--- src/rtl/limit_tick_shifter.sv ---
// limit_tick_shifter
//
// Consumer side of the constant-select mux. A free-running counter wraps
// whenever it reaches the selected period constant. Each wrap produces a
// one-cycle tick and advances an LED pattern register.
//
// Parameters
//   DATA_WIDTH : width of the limit constant and of the counter (matches mux)
//   N_LEDS     : width of the LED pattern, must be at least 2
//
// Ports
//   i_clk    : system clock, every state update happens on its rising edge
//   i_reset  : asynchronous active-high reset, released on the next edge
//   i_enable : count enable; low freezes counter and pattern, forces tick low
//   i_limit  : terminal count, sampled every cycle
//   i_mode   : pattern mode (00 rotate left, 01 rotate right,
//              10 ping-pong, 11 flash)
//   o_tick   : registered one-cycle pulse at each terminal count
//   o_leds   : registered LED pattern, updated on the same edge as o_tick
//   o_count  : current counter value
module limit_tick_shifter #(
  parameter int DATA_WIDTH = 32,
  parameter int N_LEDS     = 4
) (
  input  logic                  i_clk,
  input  logic                  i_reset,
  input  logic                  i_enable,
  input  logic [DATA_WIDTH-1:0] i_limit,
  input  logic [1:0]            i_mode,
  output logic                  o_tick,
  output logic [N_LEDS-1:0]     o_leds,
  output logic [DATA_WIDTH-1:0] o_count
);

  typedef enum logic [1:0] {
    MODE_ROT_LEFT  = 2'b00,
    MODE_ROT_RIGHT = 2'b01,
    MODE_PING_PONG = 2'b10,
    MODE_FLASH     = 2'b11
  } mode_e;

  // Ping-pong travel direction. "Left" moves the lit LED towards the MSB.
  typedef enum logic {
    DIR_LEFT  = 1'b0,
    DIR_RIGHT = 1'b1
  } dir_e;

  localparam logic [N_LEDS-1:0]     LED_HOME  = {{(N_LEDS-1){1'b0}}, 1'b1};
  localparam logic [DATA_WIDTH-1:0] COUNT_ONE = {{(DATA_WIDTH-1){1'b0}}, 1'b1};

  logic [DATA_WIDTH-1:0] count_q, count_d;
  logic                  tick_q, tick_d;
  logic [N_LEDS-1:0]     leds_q, leds_d;
  dir_e                  dir_q, dir_d;

  mode_e                 mode;
  logic                  atLimit;
  logic                  isOneHot;
  logic [N_LEDS-1:0]     nextLeds;
  dir_e                  nextDir;
  logic                  goRight;

  assign mode = mode_e'(i_mode);

  // Greater-or-equal rather than equal, so a limit lowered below the current
  // count wraps immediately instead of running all the way round.
  assign atLimit = (count_q >= i_limit);

  // Exactly one bit set: non-zero and clearing the lowest set bit gives zero.
  assign isOneHot = (leds_q != '0) && ((leds_q & (leds_q - LED_HOME)) == '0);

  // Pattern that would be loaded if a tick happened this cycle. The shifting
  // modes cannot make progress from an all-zero or all-one pattern (left
  // behind by flash mode), so those restart from the LSB heading left.
  always_comb begin
    nextLeds = leds_q;
    nextDir  = dir_q;
    goRight  = 1'b0;
    case (mode)
      MODE_FLASH: begin
        nextLeds = (leds_q == '1) ? '0 : '1;
      end
      MODE_ROT_LEFT: begin
        if (!isOneHot) begin
          nextLeds = LED_HOME;
          nextDir  = DIR_LEFT;
        end else begin
          nextLeds = {leds_q[N_LEDS-2:0], leds_q[N_LEDS-1]};
        end
      end
      MODE_ROT_RIGHT: begin
        if (!isOneHot) begin
          nextLeds = LED_HOME;
          nextDir  = DIR_LEFT;
        end else begin
          nextLeds = {leds_q[0], leds_q[N_LEDS-1:1]};
        end
      end
      default: begin
        if (!isOneHot) begin
          nextLeds = LED_HOME;
          nextDir  = DIR_LEFT;
        end else begin
          // An LED already sitting on an end can only move inwards; this
          // matters when ping-pong is entered from a rotate mode with the
          // stored direction pointing off the edge.
          if (leds_q[N_LEDS-1]) begin
            goRight = 1'b1;
          end else if (leds_q[0]) begin
            goRight = 1'b0;
          end else begin
            goRight = (dir_q == DIR_RIGHT);
          end
          nextLeds = goRight ? (leds_q >> 1) : (leds_q << 1);
          // Turning around as soon as an end is reached means the end LED
          // is shown for exactly one tick.
          if (nextLeds[N_LEDS-1]) begin
            nextDir = DIR_RIGHT;
          end else if (nextLeds[0]) begin
            nextDir = DIR_LEFT;
          end else begin
            nextDir = goRight ? DIR_RIGHT : DIR_LEFT;
          end
        end
      end
    endcase
  end

  // Counter and tick next-state. The pattern and direction only move on the
  // tick edge, so o_tick and the new o_leds appear together.
  always_comb begin
    count_d = count_q;
    tick_d  = 1'b0;
    leds_d  = leds_q;
    dir_d   = dir_q;
    if (i_enable) begin
      if (atLimit) begin
        count_d = '0;
        tick_d  = 1'b1;
        leds_d  = nextLeds;
        dir_d   = nextDir;
      end else begin
        count_d = count_q + COUNT_ONE;
      end
    end
  end

  // State registers; reset takes priority over any tick on the same edge.
  always_ff @(posedge i_clk or posedge i_reset) begin
    if (i_reset) begin
      count_q <= '0;
      tick_q  <= 1'b0;
      leds_q  <= LED_HOME;
      dir_q   <= DIR_LEFT;
    end else begin
      count_q <= count_d;
      tick_q  <= tick_d;
      leds_q  <= leds_d;
      dir_q   <= dir_d;
    end
  end

  assign o_tick  = tick_q;
  assign o_leds  = leds_q;
  assign o_count = count_q;

endmodule

--- config.mk ---
export PLATFORM = ihp-sg13g2
export DESIGN_NAME = limit_tick_shifter
export DESIGN_NICKNAME = d
export VERILOG_FILES = /design/src/rtl/limit_tick_shifter.sv
export SDC_FILE = /design/constraint.sdc
export NUM_CORES = 1
export LEC_CHECK = 0
export ABC_AREA = 1
export BUFFER_PORTS_ARGS = -buffer_cell sg13g2_buf_1
export CAP_MARGIN = 20
export CELL_PAD_IN_SITES_DETAIL_PLACEMENT = 1
export CELL_PAD_IN_SITES_GLOBAL_PLACEMENT = 1
export CORE_MARGIN = 18
export CORE_UTILIZATION = 38
export DETAILED_ROUTE_END_ITERATION = 6
export PLACE_DENSITY_LB_ADDON = 0.1
export SYNTH_ARGS = -nofsm -noshare
export SYNTH_HDL_FRONTEND = slang
export SYNTH_SLANG_ARGS = --single-unit
--- constraint.sdc ---
create_clock -name i_clk -period 4.8 [get_ports i_clk]
set_input_delay 0.24 -clock i_clk [delete_from_list [all_inputs] [get_ports i_clk]]
set_output_delay 0.24 -clock i_clk [all_outputs]
set_load 0.05 [all_outputs]
; Word-level counts from Yosys, hierarchy flattened
; Cells that the tools add are included.
[word_totals]
output_inout_bits = 37
regBits = 38
input_bits = 37
word_cells = 40
[classes]
bitwise = 2
n_lt_le_gt_ge = 1
muxes = 19
n_reduce_logical = 8
n_eq_ne = 4
addsub = 2
[ops]
columns = cell, n
row1 = $add A32 B1 Y32 const B, 1
row2 = $ge A32 B32 Y1, 1
row3 = $mux W32, 1
row4 = $mux W4, 5
row5 = $pmux W4 S3, 1
row6 = $mux W1, 11
row7 = $and A4 B4 Y4, 1
row8 = $eq A4 B4 Y1 const B, 1
row9 = $logic_not A4 Y1, 1
row10 = $reduce_and A4 Y1, 1
row11 = $reduce_bool A4 Y1, 1
row12 = $sub A4 B1 Y4 const B, 1
row13 = $reduce_or A3 Y1, 1
row14 = $eq A2 B1 Y1 const B, 1
row15 = $eq A2 B2 Y1 const B, 1
row16 = $logic_not A2 Y1, 1
row17 = $ne A2 B2 Y1 const B, 1
row18 = $pmux W1 S2, 1
row19 = $reduce_and A2 Y1, 1
row20 = $reduce_or A2 Y1, 1
row21 = $logic_and A1 B1 Y1, 1
row22 = $not A1 Y1, 1

; Depth between registers and ports, before layout
; Gate-level depths: netlist of run 1.
[depth]
word_depth = 11
depth_mapped = 22
ltp_nobuf = 21

; Least setup slack after synthesis of run 1
; OpenSTA, ideal clock, no wires.
[synth_path]
kind = reg2reg
from = register count_q[0] (netlist: o_count[0])
to = register count_q[15] (netlist: o_count[15])
synth_period_minus_slack_ns = 1.737
stages_incl_launch_ff = 16
n_path_buf = 0
setup_time_ns = 0.122
slack_ns = 3.063
t_arrival_ns = 1.615
required_ns = 4.678
path_cell_list = dfrbpq_1 > inv_4 > nor3_2 > inv_2 > nor2_2 > nand2_2 > nor2_2 > nand2_2 > nor2_2 > nand3_1 > nor2_2 > nand3_1 > nor3_2 > nand2_2 > xnor2_1 > nor2_2
[synth_via]
elab_chain_cells = 2
word_cells_on_any_way = 3
cone_classes = add/sub (1) / order compare (1) / mux (1)
[synth_lines]
columns = element, line
row1 = "start, declared", 51  ; logic [DATA_WIDTH-1:0] count_q, count_d;
row2 = "start signal, assigned", 156  ; count_q <= count_d;
row3 = $add A32 B1 Y32 or $ge A32 B32 Y1 (tied branches), "143, 67"
row4 = $mux W32 *, 137  ; if (atLimit) begin
; Mark *: on every way between the ends. The rest lies on a longest branch, timed or not.
; A chain may end at the register's enable or synchronous reset.

; Worst setup path after layout of run 1
[layout_path]
from = register count_q[3] (netlist: o_count[3])
to = register count_q[27] (netlist: o_count[27])
; Same word-level chain as after synthesis.

==> summary.txt, run 1 <==
Outcome
  • Status: finished clean

Detailed routing
  • Antenna Nets Post-Route: 0
  • WL/cell: 22.9 um
  • Via count: 2600
  • Final wirelength: approximately 11000 um
  • Via density: 5.59
  • Router iterations before antenna repair: 4
  • DRT iter0 DRCs: 125
  • Post-route DRC: 0

GRT
  • First-pass GRT wire length: 17500 um
  • Global-route usage over all layers: 7.14%
  • Vias in the first global route: 2843
  • Congestion Overflow GR: 0
  • Largest net degree at the start of global routing: 9
  • Initial antenna violation count: 0

Floorplanning
  • Die Span Y: 146 um
  • # IOs: 74
  • Horiz. Die Dim: 146 um
  • Die area: 0.0214 mm2
  • Core Region: 0.0116 mm2
  • Starting Density: 39.8%
  • Cell row count: 28
  • Well Taps: 0

Power
  • Net Sw Frac: 32.3%
  • Clock power frac: 15.4%
  • Pint: 0.637 mW
  • Sw power: 0.305 mW
  • Combinational power share: 28.0%
  • Peak VDD IR: 1.71 mV
  • Pleak: between 300 and 400 nW
  • Flop pwr share: between 50% and 60%
  • Pwr/cell area: 176 mW/mm2

Finish
  • Design area: around 0.0054 mm2
  • Fin nets: 502
  • Filler Cell Count: 917
  • Diode count: 0
  • Register Area: 0.00186 mm2
  • Share of cells above drive strength 1: 6.02%
  • Multi-input logic area: between 0.002 and 0.0025 mm2
  • Syn-to-layout area delta: 15.7%

Timing
  • Actual slew at the worst max-slew pin: 241 ps
  • Setup violators final: 0
  • Period Utilization, post-route: 41.9%
  • RSZ-0062 raised after global routing: false
  • Skew final: between 4 and 5 ps
  • TNS Setup: 0 ps
  • Max-fanout violation count: 0
  • Max-slew violations: 0
  • Setup ws final: 2790 ps
  • Minimum clock period: 2010 ps
  • Final hold violation count: 0
  • Fmax: about 0.5 GHz
  • Worst slew margin: 90.4%

Critical path
  • Critical path class: reg -> reg
  • Worst path top cell family by delay: simple AND/OR/NAND/NOR gates
  • R2r setup slk: 2790 ps
  • Slowest stage delay, CP: 270 ps
  • Crit path top cell by count: nand2_1
  • Worst Path Arrival: 2130 ps
  • Critical Path Sink Type: flip-flop
  • Worst-path maximum fanout: 8
  • Critical Path Start Type: flip-flop
  • Buffer and inverter count on the worst path: 4
  • Crit Reg-Reg Startpoint: o_count[3]$_DFFE_PP0P_
  • Worst-path cell chain: inv_1 > a22oi_1 > nand2_1 > nand2_1 > nand2_1 > nand2_1 > nand2_1 > nand2_1 > nand2_1 > nand2_1 > nand2_1 > nand2_1 > nand2_1 > nand2_1 > nand2_1 > nand2_1 > nand2_1 > inv_1 > buf_1 > buf_1 > nor3_1
  • Worst Reg-to-Reg Cells: 21
  • Critical-path top delay cell: dfrbpq_1
  • Reg-to-Reg End: o_count[27]$_DFFE_PP0P_
  • Critical Path Stages: 21
  • Worst EP required: 4910 ps

Synthesis
  • Synthesized Nets: 410
  • Yosys cell types: 25
  • Synth Register Bits: 38
  • Syn Inst Count: 373
  • Post-Syn Area: roughly 0.0046 mm2
  • Mean Syn Cell Area: 12.4 um2
  • Sequential share of the synthesized area: between 40% and 50%
  • Synth Warn #: 1

Placed design
  • Final HPWL DP: 8900 um
  • Final GP Congestion: 0.532
  • # port buffers: 73
  • Placed instance area: about 0.0052 mm2
  • Dpl ws: between 2000 and 3000 ps

Clock network
  • Total CTS buffers: 9
  • Htree depth: 3
  • Worst skew pair latency: about 230 ps
  • CTS Sinks: 38
  • Post-CTS Setup Bufs: 0
  • CTS Hold Bufs: 0
  • Clock transition at path regs: roughly 40 ps
  • Post-CTS sizing: 0
  • Root Buffer: buf_4
  • Max Root-Sink Buffers: 2
  • CTS tree: built

Run
  • MaxCap Viol Count: 0

Hold path
  • Worst min path class: in -> async
## worst register-to-register path, stage by stage (launching register included)
cell	delay, ps
dfrbpq_1	270
inv_1	90
a22oi_1	90
nand2_1	70
nand2_1	40
nand2_1	50
nand2_1	40
nand2_1	50
nand2_1	40
nand2_1	70
nand2_1	50
nand2_1	50
nand2_1	60
nand2_1	50
nand2_1	50
nand2_1	70
nand2_1	80
nand2_1	150
inv_1	70
buf_1	190
buf_1	210
nor3_1	70
## how the worst max path moves through the flow
| stage | start | to | slack [ps] |
|---|---|---|---|
| final | o_count[3]$_DFFE_PP0P_ | o_count[27]$_DFFE_PP0P_ | 2790 |
| after global routing | o_count[3]$_DFFE_PP0P_ | o_count[31]$_DFFE_PP0P_ | 2500 |
| after CTS | o_count[3]$_DFFE_PP0P_ | o_count[27]$_DFFE_PP0P_ | 2730 |
| after detailed placement | o_count[3]$_DFFE_PP0P_ | o_count[31]$_DFFE_PP0P_ | 2750 |
| after global placement | o_count[3]$_DFFE_PP0P_ | o_count[29]$_DFFE_PP0P_ | 2810 |
| after floorplan | o_count[0]$_DFFE_PP0P_ | o_count[15]$_DFFE_PP0P_ | 3060 |
## final cells by class
cell class | instances | area share (%)
Sequential cell | 38 | 34.7
Timing Repair Buffer | 85 | 11.5
Clock buffer | 9 | 2.43
Clock inverter | 2 | 0.203
Inverter | 77 | 8.08
Multi-Input combinational cell | 254 | 43.1
## synth_stat cells
library cell | number | area [um2]
a21oi_1 | 14 | 127
a221oi_1 | 4 | 58.1
a22oi_1 | 16 | 174
and2_1 | 1 | 9.07
and3_1 | 4 | 50.8
buf_1 | 4 | 29.0
dfrbpq_1 | 38 | 1860
inv_1 | 73 | 397
inv_2 | 2 | 14.5
inv_4 | 2 | 21.8
nand2_1 | 43 | 312
nand2_2 | 5 | 54.4
nand2b_1 | 5 | 45.4
nand3_1 | 11 | 99.8
nand3b_1 | 3 | 38.1
nand4_1 | 7 | 76.2
nor2_1 | 55 | 399
nor2_2 | 8 | 87.1
nor2b_1 | 5 | 45.4
nor3_1 | 39 | 354
nor3_2 | 2 | 32.7
nor4_1 | 5 | 54.4
o21ai_1 | 17 | 154
or2_1 | 1 | 9.07
xnor2_1 | 9 | 131
## state kept, by name, summed over array words and instances (netlist names)
| register | flops |
|---|---|
| o_tick | 1 |
| o_count | 32 |
| o_leds | 4 |
| dir_q | 1 |
## through the flow
step / utilization [%] / power [mW] / instances / hold slack [ps]
2_1_floorplan: - / 0.727 / 373 / 276
3_3_place_gp: 44.9 / 0.804 / 454 / 307
3_5_place_dp: 44.9 / 0.807 / 454 / 310
4_1_cts: 46.1 / 0.953 / 465 / 285
5_1_grt: 46.1 / 0.997 / 465 / 288
6_report: 46.1 / 0.943 / 465 / 297
## logic make-up after synthesis
| group | after synthesis | share of synthesized area, % |
|---|---|---|
| AO/OA/AOI/OAI | 51 | 11.1 |
| flip-flops | 38 | 40.2 |
| buffers and inverters | 81 | 9.98 |
| AND/OR/NAND/NOR | 194 | 36.0 |
| XOR/XNOR | 9 | 2.82 |
## cell usage in the layout, fill, tap and decap left out, drive strengths merged, types with 11 or more instances in the layout
cell type,n
buf,94
inv,79
nor2,63
nand2,48
nor3,41
dfrbpq,38
o21ai,17
a22oi,16
a21oi,14
nand3,11
## metal layers
layer	GRT usage, %	up-vias	wire length (um)
Metal3	11.1	15	4570
Metal1	-	1433	-
Metal2	18.3	1152	6010
Metal4	0.0865	0	55
Metal5	0	-	0
## power groups by stage
stage | Combinational (mW) | Sequential [mW] | Clock (mW)
2_1_floorplan | 0.125 | 0.602 | 0
3_3_place_gp | 0.264 | 0.540 | 0
3_5_place_dp | 0.267 | 0.540 | 0
4_1_cts | 0.268 | 0.535 | 0.150
5_1_grt | 0.292 | 0.542 | 0.163
6_report | 0.264 | 0.534 | 0.145
No activity file was read; power rests on OpenSTA's default activity.
==> inputs of run 2 (changes only) <==
clock period = 1.9 ns   (was 4.8 ns; I/O delays follow)
==> run 2 against run 1 <==
- wire length increased by 4.7%
- flip-flop and latch count unchanged
- first-iteration DRC count decreased by 12%
- hold slack got worse by 93 ps
- die area unchanged
- combinational power increased to 2.7 times the previous value
- maximum frequency increased by 17%
- cell count increased by 3.4%
- total power increased to 2.6 times the previous value
- worst setup slack got worse by 2600 ps
- largest power group unchanged
- highest routed layer unchanged
==> summary.txt, run 2 (same netlist as run 1, synthesis figures left out) <==
Outcome
  • Status: finished clean

Power
  • Net Sw Frac: 32.3%
  • Combinational power share: 29.9%
  • Peak VDD IR: 4.80 mV
  • Clock power frac: between 10% and 20%
  • Sw power: 0.784 mW
  • Pleak: 342 nW
  • Flop pwr share: 55.1%
  • Overall Power: between 2 and 2.5 mW
  • Pwr/cell area: 437 mW/mm2
  • Pint: 1.64 mW

Finish
  • Syn-to-layout area delta: 19.6%
  • Multi-input logic area: between 0.002 and 0.0025 mm2
  • Most frequent cells in the layout: buf_1 (95), inv_1 (74), nor2_1 (53)
  • Register Area: about 0.0019 mm2
  • Share of cells above drive strength 1: 9.36%
  • Finished Layout Cells: 481
  • Filler Cell Count: 928
  • Diode count: 0
  • Fin nets: 518
  • Max reg flops: 32
  • Commonest non-fill, non-tap cell in the layout: buf_1

Critical path
  • R2r setup slk: 170 ps
  • Reg-to-Reg End: o_count[26]$_DFFE_PP0P_
  • Crit Reg-Reg Startpoint: o_count[11]$_DFFE_PP0P_
  • Worst Path Arrival: 1840 ps
  • Worst Reg-to-Reg Cells: 14
  • Critical Path Start Type: flip-flop
  • Worst-path maximum fanout: 6
  • Worst EP required: 2010 ps
  • Critical Path Sink Type: flip-flop
  • Critical path class: reg -> reg

Run
  • MaxCap Viol Count: 0

Detailed routing
  • Post-route DRC: 0
  • Via density: 5.63
  • Router iterations before antenna repair: 4
  • DRT iter0 DRCs: 110
  • Via count: 2706
  • WL/cell: 23.2 um
  • Antenna Nets Post-Route: 0
  • Final wirelength: 11100 um

GRT
  • First-pass GRT wire length: 17500 um
  • Global-route usage over all layers: 7.11%
  • Vias in the first global route: 2846
  • Initial antenna violation count: 0
  • Congestion Overflow GR: 0
  • Largest net degree at the start of global routing: 9

Clock network
  • Worst skew pair latency: 220 ps
  • Total CTS buffers: 9
  • CTS Sinks: 38
  • Max Root-Sink Buffers: 2
  • Htree depth: 3
  • Clock transition at path regs: 40 ps
  • CTS tree: built
  • Root Buffer: buf_4

Timing
  • Worst slew margin: 90.3%
  • Fmax: 0.579 GHz
  • Skew final: 5.09 ps
  • Max-slew violations: 0
  • Setup violators final: 0
  • Final hold violation count: 0
  • Period Utilization, post-route: 90.9%
  • Actual slew at the worst max-slew pin: approximately 240 ps
  • TNS Setup: 0 ps
  • Minimum clock period: around 1700 ps
  • Fin Hold WS: 204 ps
  • Max-fanout violation count: 0
  • Setup ws final: between 150 and 200 ps

Placed design
  • Final HPWL DP: roughly 9100 um
  • Placed insts: between 400 and 500
  • Dpl ws: 39.0 ps
  • Final GP Congestion: about 0.53
  • # port buffers: between 70 and 80

Floorplanning
  • Horiz. Die Dim: between 100 and 150 um
  • Core Region: 0.0116 mm2
  • Well Taps: 0
  • Die Span Y: 146 um
  • # IOs: 74
  • Die area: 0.0214 mm2
  • Cell row count: 28
  • Starting Density: approximately two fifths

Hold path
  • Worst min path class: in -> async
run 2: cell count changes in the layout (fill, tap and decap cells not counted), sizes merged:
cell  before  now
buf       94  110
run 2: worst max path at each step:
stage	start	endpoint	slack, ps	depth (start not counted)
5_1_grt	o_count[0]$_DFFE_PP0P_	o_count[30]$_DFFE_PP0P_	-40	15
3_5_place_dp	o_count[2]$_DFFE_PP0P_	o_count[30]$_DFFE_PP0P_	40	22
4_1_cts	o_count[3]$_DFFE_PP0P_	o_count[9]$_DFFE_PP0P_	40	20
3_3_place_gp	o_count[3]$_DFFE_PP0P_	o_count[14]$_DFFE_PP0P_	100	20
2_1_floorplan	o_count[0]$_DFFE_PP0P_	o_count[15]$_DFFE_PP0P_	160	15
6_report	o_count[11]$_DFFE_PP0P_	o_count[26]$_DFFE_PP0P_	170	14
run 2: power by group through the flow:
stage	sequential (mW)	combinational (mW)	clock, mW
after floorplan	1.52	0.315	0
after global placement	1.35	0.684	0
after detailed placement	1.35	0.697	0
after CTS	1.34	0.700	0.375
after global routing	1.35	0.808	0.403
final	1.34	0.723	0.365
run 2: per-layer routing:
layer	vias to the layer above	routed length (um)	global-route usage, %
Metal2	1212	6370	18.7
Metal1	1465	-	-
Metal3	29	4630	10.7
Metal4	0	147	0
Metal5	-	0	0
run 2: stage by stage:
step	instance area [um2]	utilization (%)
global route	5550	47.7
floorplan	4640	-
CTS	5420	46.6
global placement	5270	45.3
detailed placement	5270	45.3
finish	5550	47.7
run 2: critical path, cell delays in order, from the launching register on:
cell and delay (ps):
dfrbpq_1 260, nand4_1 140, nor3_1 160, nand2_1 100, nor3_1 140, inv_1 90
nor2_2 80, inv_1 60, nor2_2 100, nand2_2 80, inv_1 70, nand2_2 70
nor3_1 110, xnor2_1 110, nor2_1 50
run 2: what timing repair did:
action	CTS	global route
hold buffers	0	0
gates resized for setup	0	21
setup buffers	0	9
setup endpoints to repair	0	34
run 2: area by class of cell:
type	count	share of cell area [%]
flip-flops and latches	38	33.7
multi-input cells	254	42.0
repair buffers	101	13.8
inverters	77	7.92
clock inverters	2	0.196
clock buffers	9	2.36
==> inputs of run 3 (changes only) <==
CELL_PAD_IN_SITES_DETAIL_PLACEMENT = default   (was 1)
CELL_PAD_IN_SITES_GLOBAL_PLACEMENT = default   (was 1)
PLACE_DENSITY_LB_ADDON = default   (was 0.1)
==> run 3 against run 2 <==
- hold slack worse by 52 ps
- sequential share of layout area up 0.41 points
- register-to-register slack worse by 40 ps
- count of clock-buffer cells in the layout unchanged
- worst setup slack worse by 41 ps
- critical path type unchanged
- critical endpoint is now o_count[15]$_DFFE_PP0P_
==> summary.txt, run 3 (same netlist as run 1, synthesis figures left out) <==
Critical path
  • Worst-path maximum fanout: 5
  • Worst Path Arrival: 1870 ps
  • Worst EP required: approximately 2000 ps
  • Critical path class: reg -> reg
  • Critical Path Start Type: flip-flop
  • Critical Path Sink Type: flip-flop

Timing
  • Setup violators final: 0
  • Fin Hold WS: 152 ps
  • Period Utilization, post-route: 93.1%
  • Minimum clock period: 1770 ps
  • Max-fanout violation count: 0
  • Actual slew at the worst max-slew pin: 250 ps
  • Final hold violation count: 0
  • Fmax: approximately 0.57 GHz
  • Skew final: 2.85 ps
  • Max-slew violations: 0
  • Worst slew margin: 90.0%

Clock network
  • Max Root-Sink Buffers: 2
  • Worst skew pair latency: 220 ps
  • CTS tree: built
  • CTS Sinks: 38
  • Total CTS buffers: 9
  • Htree depth: 3
  • Clock transition at path regs: 40 ps
  • Root Buffer: buf_4

Floorplanning
  • Cell row count: 28
  • Horiz. Die Dim: 146 um
  • Well Taps: 0
  • # IOs: 74
  • Die Span Y: 146 um
  • Starting Density: 39.8%
  • Core Region: 0.0116 mm2
  • Die area: about 0.021 mm2

Finish
  • Syn-to-layout area delta: 17.8%
  • Commonest non-fill, non-tap cell in the layout: buf_1
  • Fin nets: 511
  • Share of cells above drive strength 1: 7.59%
  • Finished Layout Cells: between 400 and 500
  • Diode count: 0
  • Most frequent cells in the layout: buf_1 (91), inv_1 (75), nor2_1 (54)
  • Layout Utilization: 46.9%
  • Max reg flops: 32
  • Filler Cell Count: 762
  • Design area: 0.00546 mm2

Power
  • Net Sw Frac: 31.8%
  • Pwr/cell area: 435 mW/mm2
  • Combinational power share: around 29%
  • Peak VDD IR: 7.07 mV
  • Pleak: 394 nW
  • Sw power: 0.756 mW
  • Flop pwr share: 56.3%
  • Clock power frac: 14.9%
  • Pint: 1.62 mW

Detailed routing
  • Final wirelength: 10100 um
  • Via density: 5.58
  • Post-route DRC: 0
  • Router iterations before antenna repair: 4
  • Antenna Nets Post-Route: 0
  • WL/cell: roughly 21 um
  • DRT iter0 DRCs: 169
  • Via count: between 2k and 3k

GRT
  • Congestion Overflow GR: 0
  • First-pass GRT wire length: 16400 um
  • Largest net degree at the start of global routing: 9
  • Initial antenna violation count: 0
  • Vias in the first global route: 2698
  • Global-route usage over all layers: 6.61%

Placed design
  • Placed insts: 457
  • Final HPWL DP: 8450 um
  • Final GP Congestion: 0.504
  • # port buffers: 73
  • Placed instance area: 0.00525 mm2

Outcome
  • Status: finished clean

Hold path
  • Worst min path class: in -> async

Run
  • MaxCap Viol Count: 0
## run 3: changes by cell type in the layout (fill, tap and decap cells not counted), sizes merged
cell / before / now
buf: 110 / 103
## run 3: layer usage
layer   track usage, %  wire (um)  share of wire (%)  vias up
Metal4               0        212                2.1        0
Metal1               -          -                  -     1453
Metal3            9.78       4280                 42       38
Metal2            17.7       5650                 56     1155
Metal5               0          0                  0        -
## run 3: final cells by class
| class | instances | area, um2 | area share [%] |
|---|---|---|---|
| Clock buffer | 9 | 131 | 2.39 |
| Clock inverter | 2 | 10.9 | 0.199 |
| Inverter | 77 | 434 | 7.94 |
| Multi-Input combinational cell | 254 | 2330 | 42.7 |
| Sequential cell | 38 | 1860 | 34.1 |
| Timing Repair Buffer | 94 | 688 | 12.6 |
## run 3: worst max-delay path, cell delays in order (launching register included)
cell and delay (ps):
dfrbpq_1 220, inv_4 50, nor3_2 140, inv_2 70
nor2_2 90, nand2_2 80, nor2_2 90, nand2_2 80
nor2_2 80, nand3_1 140, nor2_2 120, nand3_1 150
nor3_2 110, nand2_2 70, xnor2_1 110, nor2_2 60
## run 3: repair_timing
action | CTS | global route
hold buffers | 0 | 0
setup buffers | 0 | 6
endpoints found under the hold margin | 0 | 0
setup endpoints to repair | 0 | 5
gates resized for setup | 0 | 6
## run 3: worst paths after layout
| check | from | depth (start not counted) | to | slack, ps |
|---|---|---|---|---|
| worst min-delay path | i_reset | 2 | o_tick$_DFF_PP0_ | 150 |
| worst max-delay path | o_count[0]$_DFFE_PP0P_ | 15 | o_count[15]$_DFFE_PP0P_ | 130 |
| max in group asynchronous | i_reset | 4 | o_count[0]$_DFFE_PP0P_ | 1200 |
| min in group i_clk | i_limit[31] | 5 | o_count[0]$_DFFE_PP0P_ | 230 |
| worst max register to register | o_count[0]$_DFFE_PP0P_ | 15 | o_count[15]$_DFFE_PP0P_ | 130 |
| worst min register to register | dir_q$_DFFE_PP0P_ | 2 | dir_q$_DFFE_PP0P_ | 330 |
## run 3: stage by stage
step / worst slack (ps) / TNS [ps] / total power, mW
final: 131 / 0 / 2.38
after global routing: -1.89 / -1.89 / 2.51
after CTS: 106 / 0 / 2.39
after detailed placement: 123 / 0 / 2.03
after global placement: 176 / 0 / 2.02
after floorplan: 163 / 0 / 1.84
## run 3: power by group through the flow
stage	combinational (mW)	clock, mW	sequential (mW)
6_report	0.683	0.354	1.34
3_5_place_dp	0.679	0	1.35
4_1_cts	0.683	0.365	1.34
3_3_place_gp	0.678	0	1.35
5_1_grt	0.758	0.398	1.36
2_1_floorplan	0.315	0	1.52
